This design was run with a modified .lib file in place of the original IHP SG13G2 PDK's. Gate delays, capacitances and power were changed (see the excerpt below), so these are not the results of the original IHP SG13G2. The PDK's .lef, .gds and wire RC files are unchanged.

## src/rtl/mem_access_arbiter_pkg.sv

```systemverilog
// mem_access_arbiter_pkg
//   Shared types and constants for the memory access arbiter.
//   - CUtoME_IF / MEtoCU_IF : core-to-memory request and memory-to-core response
//   - ArbStateType          : arbiter FSM states
//   - ArbOwnerType          : which requester owns the current transaction
//   - DEFAULT_TIMEOUT_CYCLES, DEFAULT_ERR_DATA : parameter defaults
//   - wd_width()            : watchdog counter width (never zero)
package mem_access_arbiter_pkg;

    localparam int unsigned DEFAULT_TIMEOUT_CYCLES = 256;
    localparam logic [31:0] DEFAULT_ERR_DATA       = 32'hDEAD_BEEF;

    // me_x is encoded as zero so a reset request register reads as "no operation".
    typedef enum logic [1:0] {
        me_x  = 2'd0,
        me_rd = 2'd1,
        me_wr = 2'd2
    } MemFuncType;

    typedef enum logic [2:0] {
        mt_x  = 3'd0,
        mt_b  = 3'd1,
        mt_h  = 3'd2,
        mt_w  = 3'd3,
        mt_bu = 3'd4,
        mt_hu = 3'd5
    } MemMaskType;

    typedef struct packed {
        logic [31:0] addr;
        logic [31:0] data;
        MemFuncType  req;
        MemMaskType  mask;
    } CUtoME_IF;

    typedef struct packed {
        logic [31:0] loadeddata;
    } MEtoCU_IF;

    typedef enum logic [1:0] {
        ARB_IDLE  = 2'd0,
        ARB_ISSUE = 2'd1,
        ARB_WAIT  = 2'd2,
        ARB_RESP  = 2'd3
    } ArbStateType;

    typedef enum logic {
        GNT_IF = 1'b0,
        GNT_DM = 1'b1
    } ArbOwnerType;

    // Counter width able to hold TIMEOUT_CYCLES; a disabled watchdog still
    // gets a 1-bit counter so no zero-width vectors appear.
    function automatic int unsigned wd_width(input int unsigned timeout);
        return (timeout == 0) ? 1 : $clog2(timeout + 1);
    endfunction

endpackage

```

## src/rtl/mem_access_arbiter_watchdog.sv

```systemverilog
// mem_arb_watchdog
//   Counts the cycles a memory request has been outstanding and flags expiry.
//   Ports:
//     clk, rst  : clock, synchronous active-high reset
//     clear     : pulse in the cycle the memory accepts the request
//     enable    : high while waiting for the memory response
//     expired   : asserted (only while enabled) in the last waiting cycle, so
//                 the forced response lands TIMEOUT_CYCLES cycles after the
//                 memory accepted the request
//   TIMEOUT_CYCLES = 0 disables the watchdog (expired stays low).
module mem_arb_watchdog
    import mem_access_arbiter_pkg::*;
#(
    parameter int unsigned TIMEOUT_CYCLES = DEFAULT_TIMEOUT_CYCLES
) (
    input  logic clk,
    input  logic rst,
    input  logic clear,
    input  logic enable,
    output logic expired
);

    localparam int unsigned     CNT_W = wd_width(TIMEOUT_CYCLES);
    localparam bit              WD_ON = (TIMEOUT_CYCLES != 0);
    localparam logic [CNT_W-1:0] SAT  = CNT_W'(TIMEOUT_CYCLES);
    localparam logic [CNT_W-1:0] FIRE = WD_ON ? CNT_W'(TIMEOUT_CYCLES - 1) : '0;

    logic [CNT_W-1:0] count_q;
    logic [CNT_W-1:0] count_d;

    // The counter holds "cycles elapsed since the memory accepted": the accept
    // cycle itself counts as the first, hence the load of 1 on clear.
    // It saturates at TIMEOUT_CYCLES and never wraps.
    always_comb begin
        count_d = count_q;
        if (clear) begin
            count_d = CNT_W'(1);
        end else if (enable && (count_q != SAT)) begin
            count_d = count_q + CNT_W'(1);
        end
    end

    always_ff @(posedge clk) begin
        if (rst) begin
            count_q <= '0;
        end else begin
            count_q <= count_d;
        end
    end

    assign expired = WD_ON && enable && (count_q >= FIRE);

endmodule

```

## src/rtl/mem_access_arbiter.sv

```systemverilog
// mem_access_arbiter
//   Shares one memory port between instruction fetch (if_*) and data
//   load/store (dm_*). Round-robin grant, one outstanding transaction.
//   Ports:
//     clk, rst                       : clock, synchronous active-high reset
//     if_req_valid/ready, if_req     : fetch request handshake
//     if_resp_valid, if_resp, if_resp_err : one-cycle fetch response
//     dm_req_valid/ready, dm_req     : data request handshake
//     dm_resp_valid, dm_resp, dm_resp_err : one-cycle data response
//     me_req_valid/ready, me_req     : request to memory
//     me_resp_valid, me_resp         : response pulse from memory
//     dbg_state                      : current FSM state
//   Handshake: a request transfers on the rising edge where valid && ready are
//   both high; a source holds valid and payload stable until that edge, and
//   ready never depends on anything but valid and internal state.
//   FSM: ARB_IDLE -> ARB_ISSUE -> ARB_WAIT -> ARB_RESP -> ARB_IDLE, with
//   ARB_IDLE -> ARB_RESP directly for an me_x request (error, memory skipped).
module mem_access_arbiter
    import mem_access_arbiter_pkg::*;
#(
    parameter int unsigned TIMEOUT_CYCLES = DEFAULT_TIMEOUT_CYCLES,
    parameter logic [31:0] ERR_DATA       = DEFAULT_ERR_DATA
) (
    input  logic        clk,
    input  logic        rst,
    input  logic        if_req_valid,
    output logic        if_req_ready,
    input  CUtoME_IF    if_req,
    output logic        if_resp_valid,
    output MEtoCU_IF    if_resp,
    output logic        if_resp_err,
    input  logic        dm_req_valid,
    output logic        dm_req_ready,
    input  CUtoME_IF    dm_req,
    output logic        dm_resp_valid,
    output MEtoCU_IF    dm_resp,
    output logic        dm_resp_err,
    output logic        me_req_valid,
    input  logic        me_req_ready,
    output CUtoME_IF    me_req,
    input  logic        me_resp_valid,
    input  MEtoCU_IF    me_resp,
    output ArbStateType dbg_state
);

    ArbStateType state_q, state_d;
    ArbOwnerType last_grant_q, last_grant_d;
    ArbOwnerType owner_q, owner_d;
    logic        err_q, err_d;
    CUtoME_IF    req_q, req_d;
    MEtoCU_IF    resp_q, resp_d;

    logic        grant_if;
    logic        grant_dm;
    CUtoME_IF    sel_req;
    logic        wd_clear;
    logic        wd_enable;
    logic        wd_expired;

    // With both requesters valid, the one that did not win last time wins now.
    assign grant_if = if_req_valid && (!dm_req_valid || (last_grant_q == GNT_DM));
    assign grant_dm = dm_req_valid && (!if_req_valid || (last_grant_q == GNT_IF));

    assign wd_clear  = (state_q == ARB_ISSUE) && me_req_ready;
    assign wd_enable = (state_q == ARB_WAIT);

    mem_arb_watchdog #(
        .TIMEOUT_CYCLES (TIMEOUT_CYCLES)
    ) u_watchdog (
        .clk     (clk),
        .rst     (rst),
        .clear   (wd_clear),
        .enable  (wd_enable),
        .expired (wd_expired)
    );

    // State register (FSM plus the transaction registers it owns).
    always_ff @(posedge clk) begin
        if (rst) begin
            state_q      <= ARB_IDLE;
            last_grant_q <= GNT_DM;
            owner_q      <= GNT_IF;
            err_q        <= 1'b0;
            req_q        <= '0;
            resp_q       <= '0;
        end else begin
            state_q      <= state_d;
            last_grant_q <= last_grant_d;
            owner_q      <= owner_d;
            err_q        <= err_d;
            req_q        <= req_d;
            resp_q       <= resp_d;
        end
    end

    // Next-state logic.
    always_comb begin
        state_d      = state_q;
        last_grant_d = last_grant_q;
        owner_d      = owner_q;
        err_d        = err_q;
        req_d        = req_q;
        resp_d       = resp_q;
        sel_req      = grant_if ? if_req : dm_req;

        case (state_q)
            ARB_IDLE: begin
                if (grant_if || grant_dm) begin
                    owner_d      = grant_if ? GNT_IF : GNT_DM;
                    last_grant_d = grant_if ? GNT_IF : GNT_DM;
                    req_d        = sel_req;
                    if (sel_req.req == me_x) begin
                        state_d           = ARB_RESP;
                        err_d             = 1'b1;
                        resp_d.loadeddata = ERR_DATA;
                    end else begin
                        state_d = ARB_ISSUE;
                        err_d   = 1'b0;
                    end
                end
            end
            ARB_ISSUE: begin
                if (me_req_ready) begin
                    state_d = ARB_WAIT;
                end
            end
            ARB_WAIT: begin
                // A real response wins over a watchdog expiry in the same cycle.
                if (me_resp_valid) begin
                    state_d = ARB_RESP;
                    err_d   = 1'b0;
                    resp_d  = me_resp;
                end else if (wd_expired) begin
                    state_d           = ARB_RESP;
                    err_d             = 1'b1;
                    resp_d.loadeddata = ERR_DATA;
                end
            end
            ARB_RESP: begin
                state_d = ARB_IDLE;
            end
            default: begin
                state_d = ARB_IDLE;
            end
        endcase
    end

    // Output logic.
    always_comb begin
        if_req_ready  = (state_q == ARB_IDLE) && grant_if;
        dm_req_ready  = (state_q == ARB_IDLE) && grant_dm;
        me_req_valid  = (state_q == ARB_ISSUE);
        me_req        = req_q;
        if_resp_valid = (state_q == ARB_RESP) && (owner_q == GNT_IF);
        dm_resp_valid = (state_q == ARB_RESP) && (owner_q == GNT_DM);
        if_resp_err   = if_resp_valid && err_q;
        dm_resp_err   = dm_resp_valid && err_q;
        if_resp       = resp_q;
        dm_resp       = resp_q;
        dbg_state     = state_q;
    end

endmodule

```

## config.mk

```make
export PLATFORM = ihp-sg13g2
export DESIGN_NAME = mem_access_arbiter
export DESIGN_NICKNAME = d
export VERILOG_FILES = /design/src/rtl/mem_access_arbiter_pkg.sv /design/src/rtl/mem_access_arbiter_watchdog.sv /design/src/rtl/mem_access_arbiter.sv
export SDC_FILE = /design/constraint.sdc
export NUM_CORES = 1
export LEC_CHECK = 0
export ABC_CLOCK_PERIOD_IN_PS = 1410
export BUFFER_PORTS_ARGS = -buffer_cell sg13g2_buf_2
export CAP_MARGIN = 20
export CORE_MARGIN = 35
export CORE_UTILIZATION = 48
export DETAILED_ROUTE_END_ITERATION = 10
export LIB_FILES = /design/modified/sg13g2_stdcell_typ_1p20V_25C.lib
export MAX_ROUTING_LAYER = Metal4
export PLACE_DENSITY_LB_ADDON = 0.12
export SYNTH_ARGS = -nofsm -noshare
export SYNTH_HDL_FRONTEND = slang
export SYNTH_SLANG_ARGS = --single-unit
```

## constraint.sdc

```tcl
create_clock -name clk -period 1.41 [get_ports clk]
set_clock_uncertainty 0.2 [all_clocks]
set_input_delay 0.141 -clock clk [delete_from_list [all_inputs] [get_ports clk]]
set_output_delay 0.141 -clock clk [all_outputs]
set_load 0.005 [all_outputs]
```

## ihp-sg13g2_excerpts/config.mk

```make
# Excerpt of ihp-sg13g2/config.mk
# A value set with ?= is a default, which the design's own settings replace.
export DONT_USE_CELLS += \
sg13g2_lgcp_1 \
sg13g2_sighold \
sg13g2_slgcp_1 \
sg13g2_dfrbp_2
export IO_PLACER_V ?= Metal2
export IO_PLACER_H ?= Metal3
export MIN_ROUTING_LAYER    ?= Metal2
export MAX_ROUTING_LAYER    ?= Metal5
```

## ihp-sg13g2_excerpts/tech.lef

```lef
# Excerpt of ihp-sg13g2/lef/sg13g2_tech.lef
LAYER Metal1
  TYPE ROUTING ;
  DIRECTION HORIZONTAL ;
  PITCH 0.42 ;
  WIDTH 0.16 ;
END Metal1
LAYER Metal2
  TYPE ROUTING ;
  DIRECTION VERTICAL ;
  PITCH 0.48 ;
  WIDTH 0.20 ;
END Metal2
LAYER Metal3
  TYPE ROUTING ;
  DIRECTION HORIZONTAL ;
  PITCH 0.42 ;
  WIDTH 0.20 ;
END Metal3
LAYER Metal4
  TYPE ROUTING ;
  DIRECTION VERTICAL ;
  PITCH 0.48 ;
  WIDTH 0.20 ;
END Metal4
LAYER Metal5
  TYPE ROUTING ;
  DIRECTION HORIZONTAL ;
  PITCH 0.42 ;
  WIDTH 0.20 ;
END Metal5
# Excerpt of ihp-sg13g2/lef/sg13g2_stdcell.lef
SITE CoreSite
  CLASS CORE ;
  SIZE 0.48 BY 3.78 ;
END CoreSite
```

## ihp-sg13g2_excerpts/setRC.tcl

```tcl
# Excerpt of ihp-sg13g2/setRC.tcl
# kohm/um and pF/um, for estimates until the routed wires are extracted.
set_layer_rc -layer Metal2 -resistance 2.53519E-03 -capacitance 1.69121E-04
set_layer_rc -layer Metal3 -resistance 1.54329E-03 -capacitance 1.82832E-04
set_layer_rc -layer Metal4 -resistance 6.31424E-04 -capacitance 1.66454E-04
set_layer_rc -layer Metal5 -resistance 6.84051E-04 -capacitance 8.57431E-05
set_wire_rc -signal -resistance 2.07259E-03 -capacitance 1.73072E-04
set_wire_rc -clock -resistance 2.48603E-03 -capacitance 1.44812E-04
```

## ihp-sg13g2_excerpts/modified/cells.lib

```liberty
/* modified .lib: these are not the original PDK's values */
/* An excerpt, not the whole library; the values are the modified ones that the flow read. It holds,
   for a selection of cell families, the type with the most instances after synthesis of the first
   run. Some cells of the worst setup path after synthesis of the first run are included. Delay
   tables are given for some arcs of that path, cut to the rows and columns near its slews and
   loads. Of an arc's conditions, only those that set its delay on the path are kept. Further tables
   are examples, with their first few index points only. Other cells, attributes and tables are
   omitted. */
/* /design/modified/sg13g2_stdcell_typ_1p20V_25C.lib (modified) */
library (sg13g2_stdcell_typ_1p20V_25C) {
  delay_model : table_lookup;
  capacitive_load_unit (1,pf);
  leakage_power_unit : "1pW";
  time_unit : "1ns";
  voltage_unit : "1V";
  nom_voltage : 1.2;
  power_lut_template (POWER_7x7ds1) {
    variable_1 : input_transition_time;
    variable_2 : total_output_net_capacitance;
  }
  lu_table_template (TIMING_DELAY_7x7ds1) {
    variable_1 : input_net_transition;
    variable_2 : total_output_net_capacitance;
  }
  power_lut_template (passive_POWER_7x1ds1) {
    variable_1 : input_transition_time;
  }
  cell (sg13g2_a221oi_1) {
    area : 14.5152;
    cell_leakage_power : 225.734;
    pin (Y) {
      direction : "output";
      function : "!((A1*A2)+(B1*B2)+C1)";
      max_capacitance : 0.3;
      timing () {
        related_pin : "B1";
        timing_sense : negative_unate;
        timing_type : combinational;
        when : "(A1 * !A2 * B2 * !C1)";
        cell_rise (TIMING_DELAY_7x7ds1) {
          index_1 ("0.0186, 0.0966");
          index_2 ("0.001, 0.0234, 0.039");
          values ( \
            "0.0982987, 0.305119, 0.446801", \
            "0.125768, 0.335729, 0.478025" \
          );
        }
      }
    }
    pin (A1) {
      direction : "input";
      capacitance : 0.00305555;
    }
    pin (A2) {
      direction : "input";
      capacitance : 0.00309254;
    }
    pin (B1) {
      direction : "input";
      capacitance : 0.00301227;
    }
    pin (B2) {
      direction : "input";
      capacitance : 0.00311121;
    }
    pin (C1) {
      direction : "input";
      capacitance : 0.00294158;
    }
  }
  cell (sg13g2_and2_1) {
    area : 9.072;
    cell_leakage_power : 240.818;
    pin (X) {
      direction : "output";
      function : "(A*B)";
      max_capacitance : 0.3;
      timing () {
        related_pin : "A";
        timing_sense : positive_unate;
        timing_type : combinational;
        cell_rise (TIMING_DELAY_7x7ds1) {
          index_1 ("0.0186, 0.0966, 0.174");
          index_2 ("0.001, 0.0234");
          values ( \
            "0.0616567, 0.125626", \
            "0.0915931, 0.156468", \
            "0.111238, 0.176881" \
          );
        }
      }
    }
    pin (A) {
      direction : "input";
      capacitance : 0.00333075;
    }
    pin (B) {
      direction : "input";
      capacitance : 0.00332232;
    }
  }
  cell (sg13g2_buf_1) {
    area : 7.2576;
    cell_leakage_power : 156.65;
    pin (X) {
      direction : "output";
      function : "A";
      max_capacitance : 0.3;
    }
    pin (A) {
      direction : "input";
      capacitance : 0.00201442;
    }
  }
  cell (sg13g2_buf_8) {
    area : 23.5872;
    pin (X) {
      direction : "output";
      function : "A";
      max_capacitance : 2.4;
      timing () {
        related_pin : "A";
        timing_sense : positive_unate;
        timing_type : combinational;
        cell_fall (TIMING_DELAY_7x7ds1) {
          index_1 ("0.0186, 0.0966, 0.174");
          index_2 ("0.001, 0.1872");
          values ( \
            "0.0535847, 0.109296", \
            "0.0851683, 0.141908", \
            "0.106196, 0.164776" \
          );
        }
      }
    }
    pin (A) {
      direction : "input";
      capacitance : 0.00762354;
    }
  }
  cell (sg13g2_dfrbpq_1) {
    area : 48.9888;
    cell_leakage_power : 658.566;
    pin (Q) {
      direction : "output";
      function : "IQ";
      max_capacitance : 0.3;
      timing () {
        related_pin : "CLK";
        timing_sense : non_unate;
        timing_type : rising_edge;
        cell_fall (TIMING_DELAY_7x7ds1) {
          index_1 ("0.0186, 0.0966");
          index_2 ("0.001, 0.0234");
          values ( \
            "0.129599, 0.175659", \
            "0.161191, 0.207357" \
          );
        }
      }
    }
    pin (CLK) {
      direction : "input";
      capacitance : 0.00373907;
      internal_power () {
        rise_power (passive_POWER_7x1ds1) {
          index_1 ("0.0186, 0.0966");
          values ( \
            "0.00751182, 0.00724914" \
          );
        }
      }
    }
    pin (D) {
      direction : "input";
      capacitance : 0.00191649;
    }
    pin (RESET_B) {
      direction : "input";
      capacitance : 0.00686699;
    }
    ff (IQ,IQN) {
      clear : "RESET_B'";
      clocked_on : "CLK";
      next_state : "D";
    }
  }
  cell (sg13g2_inv_1) {
    area : 5.4432;
    cell_leakage_power : 112.776;
    pin (Y) {
      direction : "output";
      function : "!(A)";
      max_capacitance : 0.3;
      timing () {
        related_pin : "A";
        timing_sense : negative_unate;
        timing_type : combinational;
        cell_rise (TIMING_DELAY_7x7ds1) {
          index_1 ("0.0186, 0.0966");
          index_2 ("0.001, 0.0234");
          values ( \
            "0.0201534, 0.083199", \
            "0.0390367, 0.124831" \
          );
        }
      }
    }
    pin (A) {
      direction : "input";
      capacitance : 0.0031542;
    }
  }
  cell (sg13g2_mux2_1) {
    area : 18.144;
    cell_leakage_power : 423.703;
    pin (X) {
      direction : "output";
      function : "(!S*A0)+(S*A1)";
      max_capacitance : 0.3;
      timing () {
        related_pin : "S";
        timing_sense : negative_unate;
        timing_type : combinational;
        when : "(A0 * !A1)";
        cell_fall (TIMING_DELAY_7x7ds1) {
          index_1 ("0.0186, 0.0966, 0.174");
          index_2 ("0.001, 0.0234, 0.039");
          values ( \
            "0.152468, 0.225152, 0.264892", \
            "0.189191, 0.261797, 0.301671", \
            "0.212593, 0.285068, 0.325106" \
          );
        }
      }
      internal_power () {
        related_pin : "S";
        rise_power (POWER_7x7ds1) {
          index_1 ("0.0186, 0.0966, 0.174");
          index_2 ("0.001, 0.0234");
          values ( \
            "0.00653527, 0.00680931", \
            "0.00646951, 0.00672965", \
            "0.00644705, 0.00665621" \
          );
        }
      }
    }
    pin (A0) {
      direction : "input";
      capacitance : 0.00319763;
    }
    pin (A1) {
      direction : "input";
      capacitance : 0.0033173;
    }
    pin (S) {
      direction : "input";
      capacitance : 0.00580786;
    }
  }
  cell (sg13g2_nand2_1) {
    area : 7.2576;
    cell_leakage_power : 82.0581;
    pin (Y) {
      direction : "output";
      function : "!(A*B)";
      max_capacitance : 0.3;
      timing () {
        related_pin : "A";
        timing_sense : negative_unate;
        timing_type : combinational;
        cell_rise (TIMING_DELAY_7x7ds1) {
          index_1 ("0.0186, 0.0966, 0.174");
          index_2 ("0.001, 0.0234, 0.039");
          values ( \
            "0.0131764, 0.050379, 0.0754557", \
            "0.0253492, 0.0751175, 0.101089", \
            "0.031424, 0.0947186, 0.123792" \
          );
        }
      }
    }
    pin (A) {
      direction : "input";
      capacitance : 0.00320338;
    }
    pin (B) {
      direction : "input";
      capacitance : 0.00330571;
    }
  }
  cell (sg13g2_nor2_1) {
    area : 7.2576;
    cell_leakage_power : 96.1913;
    pin (Y) {
      direction : "output";
      function : "!(A+B)";
      max_capacitance : 0.3;
      timing () {
        related_pin : "A";
        timing_sense : negative_unate;
        timing_type : combinational;
        cell_rise (TIMING_DELAY_7x7ds1) {
          index_1 ("0.0186, 0.0966, 0.174");
          index_2 ("0.001, 0.0234, 0.039");
          values ( \
            "0.0293635, 0.121042, 0.183887", \
            "0.0459274, 0.142828, 0.205885", \
            "0.0549276, 0.161837, 0.225698" \
          );
        }
      }
      internal_power () {
        related_pin : "B";
        rise_power (POWER_7x7ds1) {
          index_1 ("0.0186, 0.0966, 0.174");
          index_2 ("0.001, 0.0234, 0.039");
          values ( \
            "0.00212556, 0.00252312, 0.00252551", \
            "0.00204618, 0.0022821, 0.0023159", \
            "0.00219281, 0.00226105, 0.00227917" \
          );
        }
      }
    }
    pin (A) {
      direction : "input";
      capacitance : 0.00279743;
    }
    pin (B) {
      direction : "input";
      capacitance : 0.00268554;
    }
  }
  cell (sg13g2_o21ai_1) {
    area : 9.072;
    cell_leakage_power : 146.902;
    pin (Y) {
      direction : "output";
      function : "!((A1+A2)*B1)";
      max_capacitance : 0.3;
      timing () {
        related_pin : "A1";
        timing_sense : negative_unate;
        timing_type : combinational;
        cell_rise (TIMING_DELAY_7x7ds1) {
          index_1 ("0.0186, 0.0966, 0.174");
          index_2 ("0.001, 0.0234, 0.039");
          values ( \
            "0.0741941, 0.248226, 0.367392", \
            "0.105837, 0.284196, 0.403676", \
            "0.126411, 0.314979, 0.434897" \
          );
        }
      }
    }
    pin (A1) {
      direction : "input";
      capacitance : 0.00397843;
    }
    pin (A2) {
      direction : "input";
      capacitance : 0.00394191;
    }
    pin (B1) {
      direction : "input";
      capacitance : 0.00378736;
    }
  }
  cell (sg13g2_or2_1) {
    area : 9.072;
    pin (X) {
      direction : "output";
      function : "(A+B)";
      max_capacitance : 0.3;
      timing () {
        related_pin : "B";
        timing_sense : positive_unate;
        timing_type : combinational;
        cell_fall (TIMING_DELAY_7x7ds1) {
          index_1 ("0.0186, 0.0966");
          index_2 ("0.001, 0.0234");
          values ( \
            "0.0928976, 0.162859", \
            "0.127415, 0.198311" \
          );
        }
      }
    }
    pin (A) {
      direction : "input";
      capacitance : 0.00288844;
    }
    pin (B) {
      direction : "input";
      capacitance : 0.00268763;
    }
  }
  cell (sg13g2_or3_1) {
    area : 12.7008;
    cell_leakage_power : 146.308;
    pin (X) {
      direction : "output";
      function : "(A+B+C)";
      max_capacitance : 0.3;
    }
    pin (A) {
      direction : "input";
      capacitance : 0.00303525;
    }
    pin (B) {
      direction : "input";
      capacitance : 0.00295733;
    }
    pin (C) {
      direction : "input";
      capacitance : 0.0028116;
    }
  }
  cell (sg13g2_tiehi) {
    area : 7.2576;
    cell_leakage_power : 84.7765;
    pin (L_HI) {
      direction : "output";
      function : "1";
    }
  }
  cell (sg13g2_xnor2_1) {
    area : 14.5152;
    cell_leakage_power : 222.034;
    pin (Y) {
      direction : "output";
      function : "!(A^B)";
      max_capacitance : 0.3;
      timing () {
        related_pin : "A";
        timing_sense : non_unate;
        timing_type : combinational;
        cell_rise (TIMING_DELAY_7x7ds1) {
          index_1 ("0.0186, 0.0966, 0.174");
          index_2 ("0.001, 0.0234");
          values ( \
            "0.0391652, 0.134219", \
            "0.0589952, 0.15738", \
            "0.071314, 0.177384" \
          );
        }
      }
    }
    pin (A) {
      direction : "input";
      capacitance : 0.00539692;
    }
    pin (B) {
      direction : "input";
      capacitance : 0.00488478;
    }
  }
}
```

The following results are with the modified .lib, not the original.
-- Word-level counts from Yosys, hierarchy flattened
Index checks and enable logic that the tools add are counted.
- output and inout bits: 142
- flip-flop bits (word level): 115
- input port bits: 176
- logic and storage cells: 68
- $add $sub $neg: 1
- equality and inequality tests: 8
- order comparisons: 1
- bitwise operators: 2
- multiplexer cells: 20
- reductions and logical operators: 25
- operators with widths (operator ; number):
    32-bit 2-to-1 mux ; 4
    69-bit 2-to-1 mux ; 1
    32-bit case mux with 2 select lines ; 1
    1-bit logical AND ; 11
    2-bit 2-to-1 mux ; 5
    9-bit by 1-bit adder with 9-bit output, second input constant ; 1
    9-bit by 8-bit greater-or-equal comparator with 1-bit output, second input constant ; 1
    9-bit != test, second input constant ; 1
    2-bit case mux with 4 select lines ; 1
    1-bit 2-to-1 mux ; 7
    3-bit AND reduction ; 2
    2-bit == test, second input constant ; 2
    2-bit logical NOT ; 2
    2-bit != test, second input constant ; 2
    4-bit AND reduction ; 1
    2-bit nonzero test ; 2
    1-bit logical OR ; 3
    3-bit != test, second input constant ; 1
    2-bit by 1-bit == test with 1-bit output, second input constant ; 1
    1-bit logical NOT ; 2
    2-bit by 1-bit != test with 1-bit output, second input constant ; 1
    1-bit inverter ; 2
    1-bit case mux with 2 select lines ; 1
    2-bit AND reduction ; 1
    2-bit OR reduction ; 1

-- Depth between registers and ports, before layout
Gate-level depths: netlist of the first run.
- word-level depth: 8
- gate-level depth with buffers: 9
- mapped depth without buffers: 5

-- Modules after synthesis
A second synthesis of the first run with hierarchy kept.
- cells, all modules: 680
- area, all modules: 10915.4 sq um
- modules (own cells, without submodules) (module ; instances ; cells each ; sequential area each (sq um) ; area an instance (sq um)):
    mem_access_arbiter ; 1 ; 627 ; 5192.8 ; 10039.0
    mem_arb_watchdog ; 1 ; 53 ; 440.9 ; 876.4

-- Worst setup path after synthesis of the first run
Ideal clock, no wire load.
- path type: reg-to-reg
- from: register last_grant_q
- to: register resp_q (netlist bit dm_resp[21])
- cell stages (with the launch flop): 9
- buffers on the path: 4
- data arrival time: 962 ps
- path slack: 129 ps
- data required time: 1092 ps
- period minus slack after synthesis: 1281 ps
- library setup time: 118 ps
- path through: dfrbpq_1 -> o21ai_1 -> buf_4 -> mux2_1 -> buf_4 -> or2_1 -> buf_4 -> buf_8 -> a221oi_1
- longest elaborated chain between the ends: 6
- elaborated cells on any way between the ends: 11
- classes of those cells: eq/ne: 2; mux: 1; bitwise: 1; reduce/logical: 7
- RTL lines (what ; RTL line ; RTL):
    start: declaration ; mem_access_arbiter.sv:47 ; ArbOwnerType last_grant_q, last_grant_d;
    start signal: assignment ; mem_access_arbiter.sv:88 ; last_grant_q <= last_grant_d;
    1-bit logical OR or 1-bit inverter (tied branches) ; mem_access_arbiter.sv:61, mem_access_arbiter.sv:62 ;
    1-bit logical AND or 1-bit logical OR (tied branches) ; mem_access_arbiter.sv:61, mem_access_arbiter.sv:62 ;
    69-bit 2-to-1 mux or 1-bit logical AND (tied branches) ; mem_access_arbiter.sv:104, mem_access_arbiter.sv:62 ;
    2-bit logical NOT or 1-bit logical OR (tied branches) ; mem_access_arbiter.sv:112, mem_access_arbiter.sv:108 ;
    2-bit != test (no source line) ; -- ;
    4-bit AND reduction (no source line) * ; -- ;
    end signal: assignment ; mem_access_arbiter.sv:92 ; resp_q <= resp_d;
    end: declaration ; mem_access_arbiter.sv:51 ; MEtoCU_IF resp_q, resp_d;
Mark *: on every way between the ends. The rest lies on a longest branch, timed or not.
A chain may end at the register's enable or synchronous reset.

-- Worst setup path in the final report of the first run
- from: register last_grant_q
- to: register resp_q (netlist bit dm_resp[5])
The elaborated chain is that of the path after synthesis.

-- Use of the excerpt's cells after synthesis of the first run
- instances and area (cell type ; number ; area (sq um)):
    nor2_1 ; 156 ; 1132.2
    dfrbpq_1 ; 115 ; 5633.7
    mux2_1 ; 71 ; 1288.2
    buf_1 ; 65 ; 471.7
    inv_1 ; 53 ; 288.5
    a221oi_1 ; 25 ; 362.9
    nand2_1 ; 17 ; 123.4
    o21ai_1 ; 10 ; 90.7
    xnor2_1 ; 4 ; 58.1
    buf_8 ; 3 ; 70.8
    and2_1 ; 3 ; 27.2
    or3_1 ; 2 ; 25.4
    or2_1 ; 1 ; 9.1
    tiehi ; 1 ; 7.3
    other types (13) ; 125 ; 1199.3
    total ; 651 ; 10788.4

-- Worst setup path after synthesis of the first run, arc by arc
Ideal clock, no wire load.
- path type: reg-to-reg
- clock arrival at the launching flip-flop: 0.0000 ns
- arcs (cell type ; arc ; edges ; input transition (ns) ; load (pF) ; arc delay (ns)):
    dfrbpq_1 ; CLK -> Q ; rise -> fall ; 0.0000 ; 0.0126 ; 0.1459
    o21ai_1 ; A1 -> Y ; fall -> rise ; 0.0401 ; 0.0034 ; 0.1020
    buf_4 ; A -> X ; rise -> rise ; 0.0802 ; 0.0280 ; 0.1072
    mux2_1 ; S -> X ; rise -> fall ; 0.0398 ; 0.0032 ; 0.1694
    buf_4 ; A -> X ; fall -> fall ; 0.0393 ; 0.0351 ; 0.0817
    or2_1 ; B -> X ; fall -> fall ; 0.0355 ; 0.0032 ; 0.1071
    buf_4 ; A -> X ; fall -> fall ; 0.0313 ; 0.0271 ; 0.0737
    buf_8 ; A -> X ; fall -> fall ; 0.0304 ; 0.0302 ; 0.0671
    a221oi_1 ; B1 -> Y ; fall -> rise ; 0.0231 ; 0.0019 ; 0.1082
- data arrival time: 0.9624 ns
- data required time: 1.0915 ns
- path slack: 0.1292 ns

The following results are with the modified .lib, not the original.
==> results of run 1 <==
==> routing by layer <==
metal / wire [um] / GRT usage [%] / vias up
Metal1: - / - / 3422
Metal2: 25010 / 32.15 / 3610
Metal3: 17500 / 16.05 / 394
Metal4: 3678 / 1.898 / 0
Metal5: 0 / - / -
==> cell type report <==
class,count,area (sq um),share of cell area [%]
Clock buffer,62,1693,8.842
Inverter,53,288.5,1.507
Multi-Input combinational cell,400,4177,21.82
Sequential cell,115,5636,29.44
Tie cell,115,834.6,4.359
Timing Repair Buffer,570,6517,34.04
==> cell usage in the layout (no fill, tap or decap), types with 15 or more instances in the layout <==
cell type,n
buf_2,327
dlygate4sd3_1,175
nor2_1,156
tiehi,115
dfrbpq_1,114
nor3_1,73
mux2_1,71
inv_1,53
buf_1,53
buf_8,43
a221oi_1,25
nand2_1,17
buf_4,17
buf_16,16
a21oi_1,15
==> power by group <==
| part | switching [mW] | total [mW] | internal (mW) |
|---|---|---|---|
| logic | 0.968 | 2.12 | 1.15 |
| registers | 0.163 | 3.50 | 3.34 |
| clock network | 1.48 | 5.75 | 4.27 |
| total | 2.62 | 11.4 | 8.75 |
==> worst min-delay path: cells and delay by family (launching register included) <==
| family | cells | cell delay [ps] |
|---|---|---|
| flip-flops | 1 | 140 |
| AND/OR/NAND/NOR | 2 | 60 |
==> worst max path at each step <==
stage                  from           to  slack (ps)  depth (start not counted)
6_report       last_grant_q   dm_resp[5]           9                          6
5_1_grt        last_grant_q   dm_resp[2]         -40                          6
4_1_cts        if_req_valid   dm_resp[9]          20                          7
3_5_place_dp   dm_req_valid   dm_resp[0]         0.8                          7
3_3_place_gp   dm_req_valid   dm_resp[6]          50                          7
2_1_floorplan  last_grant_q  dm_resp[21]         130                          8
==> kinds of logic (layout without fill, tap and decap cells) <==
group / after synthesis / after routing / synth area share [%]
and+or+nand+nor: 270 / 270 / 20.03
buffers and inverters: 135 / 685 / 9.082
DFF: 115 / 115 / 52.22
muxes: 71 / 71 / 11.94
AOI/OAI and AO/OA: 51 / 51 / 5.584
xor gates and xnor gates: 8 / 8 / 1.076
other: 1 / 115 / 0.06727
==> registers in the layout (all words and copies together) (netlist names) <==
signal              cells
dbg_state               2
dm_resp                32
me_req                 69
owner_q                 1
err_q                   1
last_grant_q            1
u_watchdog.count_q      9
==> stage by stage <==
stage	instance area (sq um)	setup slack, ps	hold slack, ps	std cells	power, mW
finish	19150	8.968	35.86	1315	11.37
CTS	19070	23.60	37.28	1312	11.13
detailed placement	14510	0.7636	30.86	1074	5.101
floorplan	11620	129.2	28.70	765	4.215
global route	19150	-44.09	45.60	1315	11.68
global placement	14510	55.00	27.97	1074	5.070
==> what timing repair did <==
| item | 4_1_cts | 5_1_grt |
|---|---|---|
| gates resized for setup | 0 | 12 |
| hold buffers | 176 | 0 |
| setup buffers | 0 | 5 |
| setup endpoints to repair | 0 | 29 |
| hold endpoints to repair | 114 | 0 |
==> flow_summary.ini, run 1 <==
[route]
wl_um = 46200
drt-wirelength-per-cell_um = 35.13
vias = 7426
post_drt_via_cell_ratio = 5.647
dr.first_iter.drc_count = 645
drtAntennaViolNets = 0
drt_pass1_iterations = 5
drc = 0

[clocking]
cts_max_path_buffers = 3
cts.htree.levels = 5
clk_pin_slew_worst_paths_ps = 20
cts_buffers = 49
insertion_delay_ps = 290
root_buffer = buf_8
cts_tree = built
cts.sinks = 115

[place]
dp_hpwl_um = 28890
place_congestion = 0.7571
portBuffers = 317

[cells_and_area]
syn2layout_area_growth_pct = 77.46
drive_above_1_share_pct = 30.87
fill_cells = 625
finalNetCount = 1480
antenna_cells = 0
fin_util_pct = 89.00

[pwr]
p_per_area_nw_per_um2 = 593.8
p_leak_nw = 522.1
max-vdd-ir-drop_v = 0.009269

[timing]
fin_tns_setup_ps = 0
tightest_slew_ps = 237.8
maxSlewHeadroom_pct = 90.52
slew_viol_final = 0
fin_crit_sh_pct = 99.36
fmax_mhz = 713.8
rsz0062_at_grt = true
hold_viol_final = 0
final.min_clock_period_ps = 1401
fanout_violations = 1
finalSetupViolations = 0

[logic_synthesis]
synth_top_area_share_pct = 52.22
synth_cell_types = 27
synth.most_common_cell = nor2_1
syn_inst = 651
synth_largest_area_cell = dfrbpq_1
synthFlopType = dfrbpq_1
synth_common_cells = nor2_1 (156), dfrbpq_1 (115), nor3_1 (74), mux2_1 (71), buf_1 (65)
ys_top_cells_by_area = dfrbpq_1 (52%), mux2_1 (12%), nor2_1 (10%)
yosysWarningCount = 1
synth.yosys.seq_area_share_pct = 52.22
synth.ff_latch_count = 115
syn-cell-area_sq_um = 10790
syn-mean-instance-area_sq_um = 16.57

[run]
drv_cap = 0

[global_routing]
grtUsageTotal_pct = 16.65
antenna_found_initial = 0
grt_pass1_wl_um = 63580
grt_max_degree = 17
grt_pass1_vias = 7412
gr-total-overflow = 0

[critical_path]
cpLargestDelayFamily = compound AO/OA/AOI/OAI gates
r2r_cells = 6
cp.buffers_inverters = 2
critical_path.max_stage_delay_ps = 250
r2r-end = dm_resp[5]
regToRegStartpoint = last_grant_q
crit_slowest_cell = mux2_1
cp_max_fo = 8
cp_cell_sequence = o21ai_1, mux2_1, or2_2, buf_2, buf_8, a221oi_1
required_ps = 1370
critPathCaptureType = flop
arrival_ps = 1360
start_kind = flop
criticalPathCategory = flop to flop
rrSetupSlack_ps = 9

[run_status]
violations = fanout limit
status = complete, but fails checks

[min_path]
hold_end = me_req[16]
worstHoldPathType = flop to flop
hold_start = me_req[16]
hold_depth = 2

[die]
io-pin-count = 318
start_util_pct = 50.15
die_y_um = 219.9
core-area_sq_um = 21510
rows = 38
die_w_um = 219.9
die_area_sq_um = 48360
num_tap_cells = 0
(Power assumes the default switching activity.)
==> run 2: changes to the inputs <==
Settings changed: SYNTH_HIERARCHICAL set to 1.
The following results are with the modified .lib, not the original.
==> run 2 against run 1 <==
  * The flow finishes with violations (fanout limit, setup timing)
  * First-iteration DRC count grew 39%
  * Die area grew 0.80%
  * Largest power group unchanged
  * Critical path depth grew 4
  * Combinational power grew 11%
  * Non-clock buffer count grew 38
  * Fmax shrank 4.8%
  * Clock power is essentially flat
==> flow_summary.ini, run 2 <==
[logic_synthesis]
synth.most_common_cell = a21oi_1
synth-compound-area-share_pct = 23.30
synth.ff_latch_count = 115
synth_common_cells = a21oi_1 (153), dfrbpq_1 (115), buf_1 (75), o21ai_1 (72), and3_1 (68)
synth_cell_types = 32
synth_comb_area_leader = compound AO/OA/AOI/OAI gates
yosysWarningCount = 4
syn_inst = 680
synth_xor_area_share_pct = 0.9309
synthFlopType = dfrbpq_1
ys_top_cells_by_area = dfrbpq_1 (52%), a21oi_1 (13%), and3_1 (7.9%)
synth.yosys.seq_area_share_pct = 51.61
synth_top_area_share_pct = 51.61
synth_largest_area_cell = dfrbpq_1
syn-mean-instance-area_sq_um = 16.05
synthSimpleGateAreaFrac_pct = 13.71
syn-cell-area_sq_um = 10920
synthMuxAreaShare_pct = 0

[cells_and_area]
multi_input_area_sq_um = 4150
layout_commonest_cell = buf_2
syn2layout_area_growth_pct = 78.09
largest_register_ffs = 69
finalNetCount = 1534
fill_cells = 640
drive_above_1_share_pct = 30.97
mostFrequentLayoutCells = buf_2 (337), dlygate4sd3_1 (177), a21oi_1 (152)
seq_area_sq_um = 5637

[timing]
maxSlewHeadroom_pct = 89.96
hold_viol_final = 0
fin_crit_sh_pct = 104.3
tightest_slew_ps = 251.8
finalSetupViolations = 16
slew_viol_final = 0
setup_slack_ps = -61.15
final.min_clock_period_ps = 1471
fanout_violations = 1
hold_slack_ps = 67.00
rsz0062_at_grt = true
fmax_mhz = 679.7
fin_tns_setup_ps = -451.3

[min_path]
worstHoldPathType = primary input to flop
hold_start = me_resp_valid
hold_end = dm_resp[20]
hold_depth = 5

[critical_path]
critPathCaptureType = flop
start_kind = flop
criticalPathCategory = flop to flop
cp.buffers_inverters = 3
cp_cell_sequence = nand4_1, nor2_1, o21ai_1, inv_1, or2_1, a22oi_1, or3_2, buf_4, buf_8, a221oi_1
r2r-end = dm_resp[21]
cpLargestDelayFamily = simple AND/OR/NAND/NOR gates
rrSetupSlack_ps = -60
required_ps = 1370
r2r_cells = 10
critical_path.max_stage_delay_ps = 260
cp_max_fo = 8
regToRegStartpoint = u_watchdog/count_q[5]
arrival_ps = 1440
crit_slowest_cell = or3_2

[clocking]
root_buffer = buf_8
clk_pin_slew_worst_paths_ps = 20
cts_max_path_buffers = 3
cts.sinks = 115
insertion_delay_ps = 290
cts.htree.levels = 5
cts_tree = built
cts_buffers = 49

[route]
post_drt_via_cell_ratio = 6.161
metal4_length_um = 6130
vias = 8441
metal2_length_um = 24450
dr.first_iter.drc_count = 899
drt-wirelength-per-cell_um = 36.37
wl_um = 49830
drt_pass1_iterations = 5
drtAntennaViolNets = 0
drc = 0
wl_metal3_um = 19240

[die]
core-area_sq_um = 22220
num_tap_cells = 0
die_y_um = 220.8
rows = 39
start_util_pct = 49.13
die_w_um = 220.8
die_area_sq_um = 48750
io-pin-count = 318

[run_status]
status = complete, but fails checks
violations = fanout limit, setup timing

[pwr]
total_power_mw = 11.74
max-vdd-ir-drop_v = 0.01770
p_per_area_nw_per_um2 = 604.1
p_leak_nw = 575.7

[place]
portBuffers = 317
place_congestion = 0.7711
dp_hpwl_um = 30190

[global_routing]
grt_pass1_vias = 7886
antenna_found_initial = 1
grtUsageTotal_pct = 17.88
grt_pass1_wl_um = 68440
grt_max_degree = 17
gr-total-overflow = 0

[run]
drv_cap = 0
run 2: cell types whose count changed in the layout (fill, tap and decap cells not counted), sizes merged, moves of 62 or more:
cell	delta
nor3	-67
o21ai	+62
and3	+66
mux2	-71
a21oi	+138
nor2	-138
run 2: logic make-up (layout without fill, tap and decap cells):
group / count (synthesis) / count (layout)
buffers and inverters: 157 / 733
AOI/OAI and AO/OA: 260 / 260
and+or+nand+nor: 139 / 139
other: 2 / 116
xor gates and xnor gates: 7 / 7
DFF: 115 / 115
run 2: area by class of cell:
cell class                 count  share of cell area [%]
clock buffer                  62                   8.708
multi-input combinational    406                   21.35
sequential                   115                   29.00
antenna                        1                 0.02800
tie                          115                   4.293
timing repair buffer         608                   34.86
inverter                      63                   1.764
run 2: per-layer routing:
layer / share of wire [%] / track usage, % / up-vias
Metal1: - / - / 3696
Metal2: 49 / 33.88 / 4032
Metal3: 39 / 17.13 / 713
Metal4: 12 / 2.809 / 0
Metal5: 0 / - / -
run 2: worst reg2reg max path: stages (launching register included):
cell,delay (ps)
dfrbpq_2,150
nand4_1,90
nor2_1,60
o21ai_1,70
inv_1,40
or2_1,70
a22oi_1,70
or3_2,260
buf_4,90
buf_8,70
a221oi_1,150
run 2: how the worst max path moves through the flow:
stage	to	from	cells after the start
2_1_floorplan	dm_resp[10]	u_watchdog/count_q[3]	10
3_3_place_gp	dm_resp[31]	u_watchdog/count_q[7]	9
3_5_place_dp	dm_resp[5]	u_watchdog/count_q[7]	9
4_1_cts	dm_resp[5]	u_watchdog/count_q[3]	9
5_1_grt	dm_resp[5]	u_watchdog/count_q[2]	9
6_report	dm_resp[21]	u_watchdog/count_q[5]	10
run 2: what timing repair did:
item / in CTS / in global routing
hold endpoints to repair: 106 / 0
pin swaps: 0 / 8
setup buffers: 0 / 7
hold buffers: 177 / 0
setup endpoints to repair: 2 / 39
gates resized for setup: 1 / 16
run 2: where the power goes:
group	switching, mW	internal, mW	total [mW]
Sequential	0.209	3.40	3.61
Combinational	1.16	1.20	2.36
Clock	1.49	4.27	5.77
run 2: metrics by stage:
stage | instances | setup WS [ps] | area (sq um) | utilization, %
after floorplan | 793 | 76.79 | 11740 | -
after global placement | 1123 | 52.23 | 14740 | 66.34
after detailed placement | 1123 | -15.58 | 14740 | 66.34
after CTS | 1362 | 1.860 | 19330 | 86.98
after global routing | 1370 | -129.7 | 19440 | 87.49
final | 1370 | -61.15 | 19440 | 87.49
==> run 3: changes to the inputs <==
Settings changed: CELL_PAD_IN_SITES_DETAIL_PLACEMENT set to 2, CELL_PAD_IN_SITES_GLOBAL_PLACEMENT set to 2, CORE_UTILIZATION 48 to 29.
The following results are with the modified .lib, not the original.
==> run 3 against run 2 <==
  * The flow still finishes with violations (fanout limit, setup timing)
  * Die area increased by 43%
  * Combinational power increased by 3%
  * Sequential cell count unchanged
  * Critical endpoint is now dm_resp[12]
  * Cell count increased by 0.66%
  * Largest power group unchanged
  * Non-clock buffer count increased by 10
  * Core utilization decreased by 34 points
  * Count of clock-buffer cells in the layout unchanged
  * Total power increased by 0.33%
  * Cell area increased by 0.60%
  * Fmax increased by 1.8%
  * Worst hold slack got worse by 17 ps
  * Largest cell class unchanged
==> flow_summary.ini, run 3 (synthesized netlist as in run 2, its figures left out) <==
[clocking]
cts_buffers = 49
clk_pin_slew_worst_paths_ps = 20
root_buffer = buf_8
cts_tree = built
cts.htree.levels = 5
insertion_delay_ps = 290
cts_max_path_buffers = 3
cts.sinks = 115

[cells_and_area]
antenna_cells = 0
finalNetCount = 1544
syn2layout_area_growth_pct = 79.16
stdcell_count = 1379
mostFrequentLayoutCells = buf_2 (336), dlygate4sd3_1 (179), a21oi_1 (153)
postLayoutCellArea_sq_um = 19560
largest_register_ffs = 69
layout_commonest_cell = buf_2
drive_above_1_share_pct = 30.67
fill_cells = 2284

[timing]
setup_slack_ps = -34.51
finalSetupViolations = 4
tightest_slew_ps = 265.3
fmax_mhz = 692.3
fin_crit_sh_pct = 102.4
maxSlewHeadroom_pct = 89.42
hold_viol_final = 0
rsz0062_at_grt = true
fanout_violations = 1
slew_viol_final = 0
final.min_clock_period_ps = 1445

[die]
die_area_sq_um = 69700
core-area_sq_um = 36650
io-pin-count = 318
die_y_um = 264.0
num_tap_cells = 0
die_w_um = 264.0
rows = 50
start_util_pct = 29.78

[route]
wl_um = 52170
drt-wirelength-per-cell_um = 37.83
metal4_length_um = 1244
vias = 7568
drc = 0
top_layer_used = Metal4
drtAntennaViolNets = 0
drt_pass1_iterations = 4
wl_metal3_um = 21480
metal2_length_um = 29450
post_drt_via_cell_ratio = 5.488
dr.first_iter.drc_count = 441

[critical_path]
arrival_ps = 1400
required_ps = 1370
critPathCaptureType = flop
criticalPathCategory = flop to flop
start_kind = flop
cp_max_fo = 6

[min_path]
worstHoldPathType = primary input to flop

[pwr]
p_per_area_nw_per_um2 = 602.5
p_leak_nw = 1770
max-vdd-ir-drop_v = 0.01507
total_power_mw = 11.78

[global_routing]
grt_pass1_vias = 8379
grtUsageTotal_pct = 13.20
gr-total-overflow = 0
grt_max_degree = 17
grt_pass1_wl_um = 73160
antenna_found_initial = 0

[place]
place_congestion = 0.7533
placed_cell_area_sq_um = 14800
dpl.cell_count = 1129
dp_hpwl_um = 34680
pre_cts_slack_ps = 24.64
portBuffers = 317

[run_status]
violations = fanout limit, setup timing
status = complete, but fails checks

[run]
drv_cap = 0
==> run 3: changes by cell type in the layout (fill, tap and decap cells not counted), moves of 2 or more <==
cell	previous run	this run
dfrbpq_2	2	4
buf_1	80	92
buf_8	38	43
dfrbpq_1	113	111
buf_4	22	14
dlygate4sd3_1	177	179
==> run 3: per-layer routing <==
metal   global-route usage [%]  vias up
Metal2                   24.86     3748
Metal3                   13.96       95
Metal1                       -     3725
Metal4                  0.5956        0
Metal5                       -        -
==> run 3: what timing repair did <==
item / 4_1_cts / 5_1_grt
setup buffers: 0 / 9
resized for setup: 0 / 15
hold buffers: 179 / 0
endpoints found under the setup margin: 0 / 31
endpoints found under the hold margin: 107 / 0
==> run 3: path summary, 6_finish.rpt <==
path | from | slack [ps] | endpoint | cells past startpoint
worst max-delay path | u_watchdog/count_q[3] | -30 | dm_resp[12] | 10
worst min-delay path | me_resp_valid | 50 | dm_resp[24] | 5
worst max register to register | u_watchdog/count_q[3] | -30 | dm_resp[12] | 10
worst min register to register | u_watchdog/count_q[7] | 70 | u_watchdog/count_q[7] | 2
==> run 3: critical path, cell delays in order (launching register included) <==
cell and delay (ps):
dfrbpq_2 150, nand4_1 100, nor2_2 50, o21ai_1 70, inv_1 30, or2_1 70, a22oi_1 80, or3_1 210
buf_8 90, buf_2 70, a221oi_1 180
==> run 3: through the flow <==
stage / setup TNS (ps) / util (%) / hold slack, ps
6_report: -77.04 / 53.36 / 50.04
5_1_grt: -1800 / 53.36 / 56.35
3_3_place_gp: 0 / 40.39 / 54.40
4_1_cts: 0 / 52.98 / 34.79
2_1_floorplan: 0 / - / -11.58
3_5_place_dp: 0 / 40.39 / 65.09
==> run 3: power breakdown <==
part	switching [mW]	internal, mW
logic	1.17	1.27
clock network	1.47	4.27
registers	0.192	3.40
==> run 3: final cells by class <==
class	instances	area, sq um	share of cell area, %
Clock buffer	62	1693	8.657
Inverter	63	342.9	1.754
Timing Repair Buffer	618	6889	35.23
Tie cell	115	834.6	4.268
Sequential cell	115	5641	28.85
Multi-Input combinational cell	406	4155	21.25
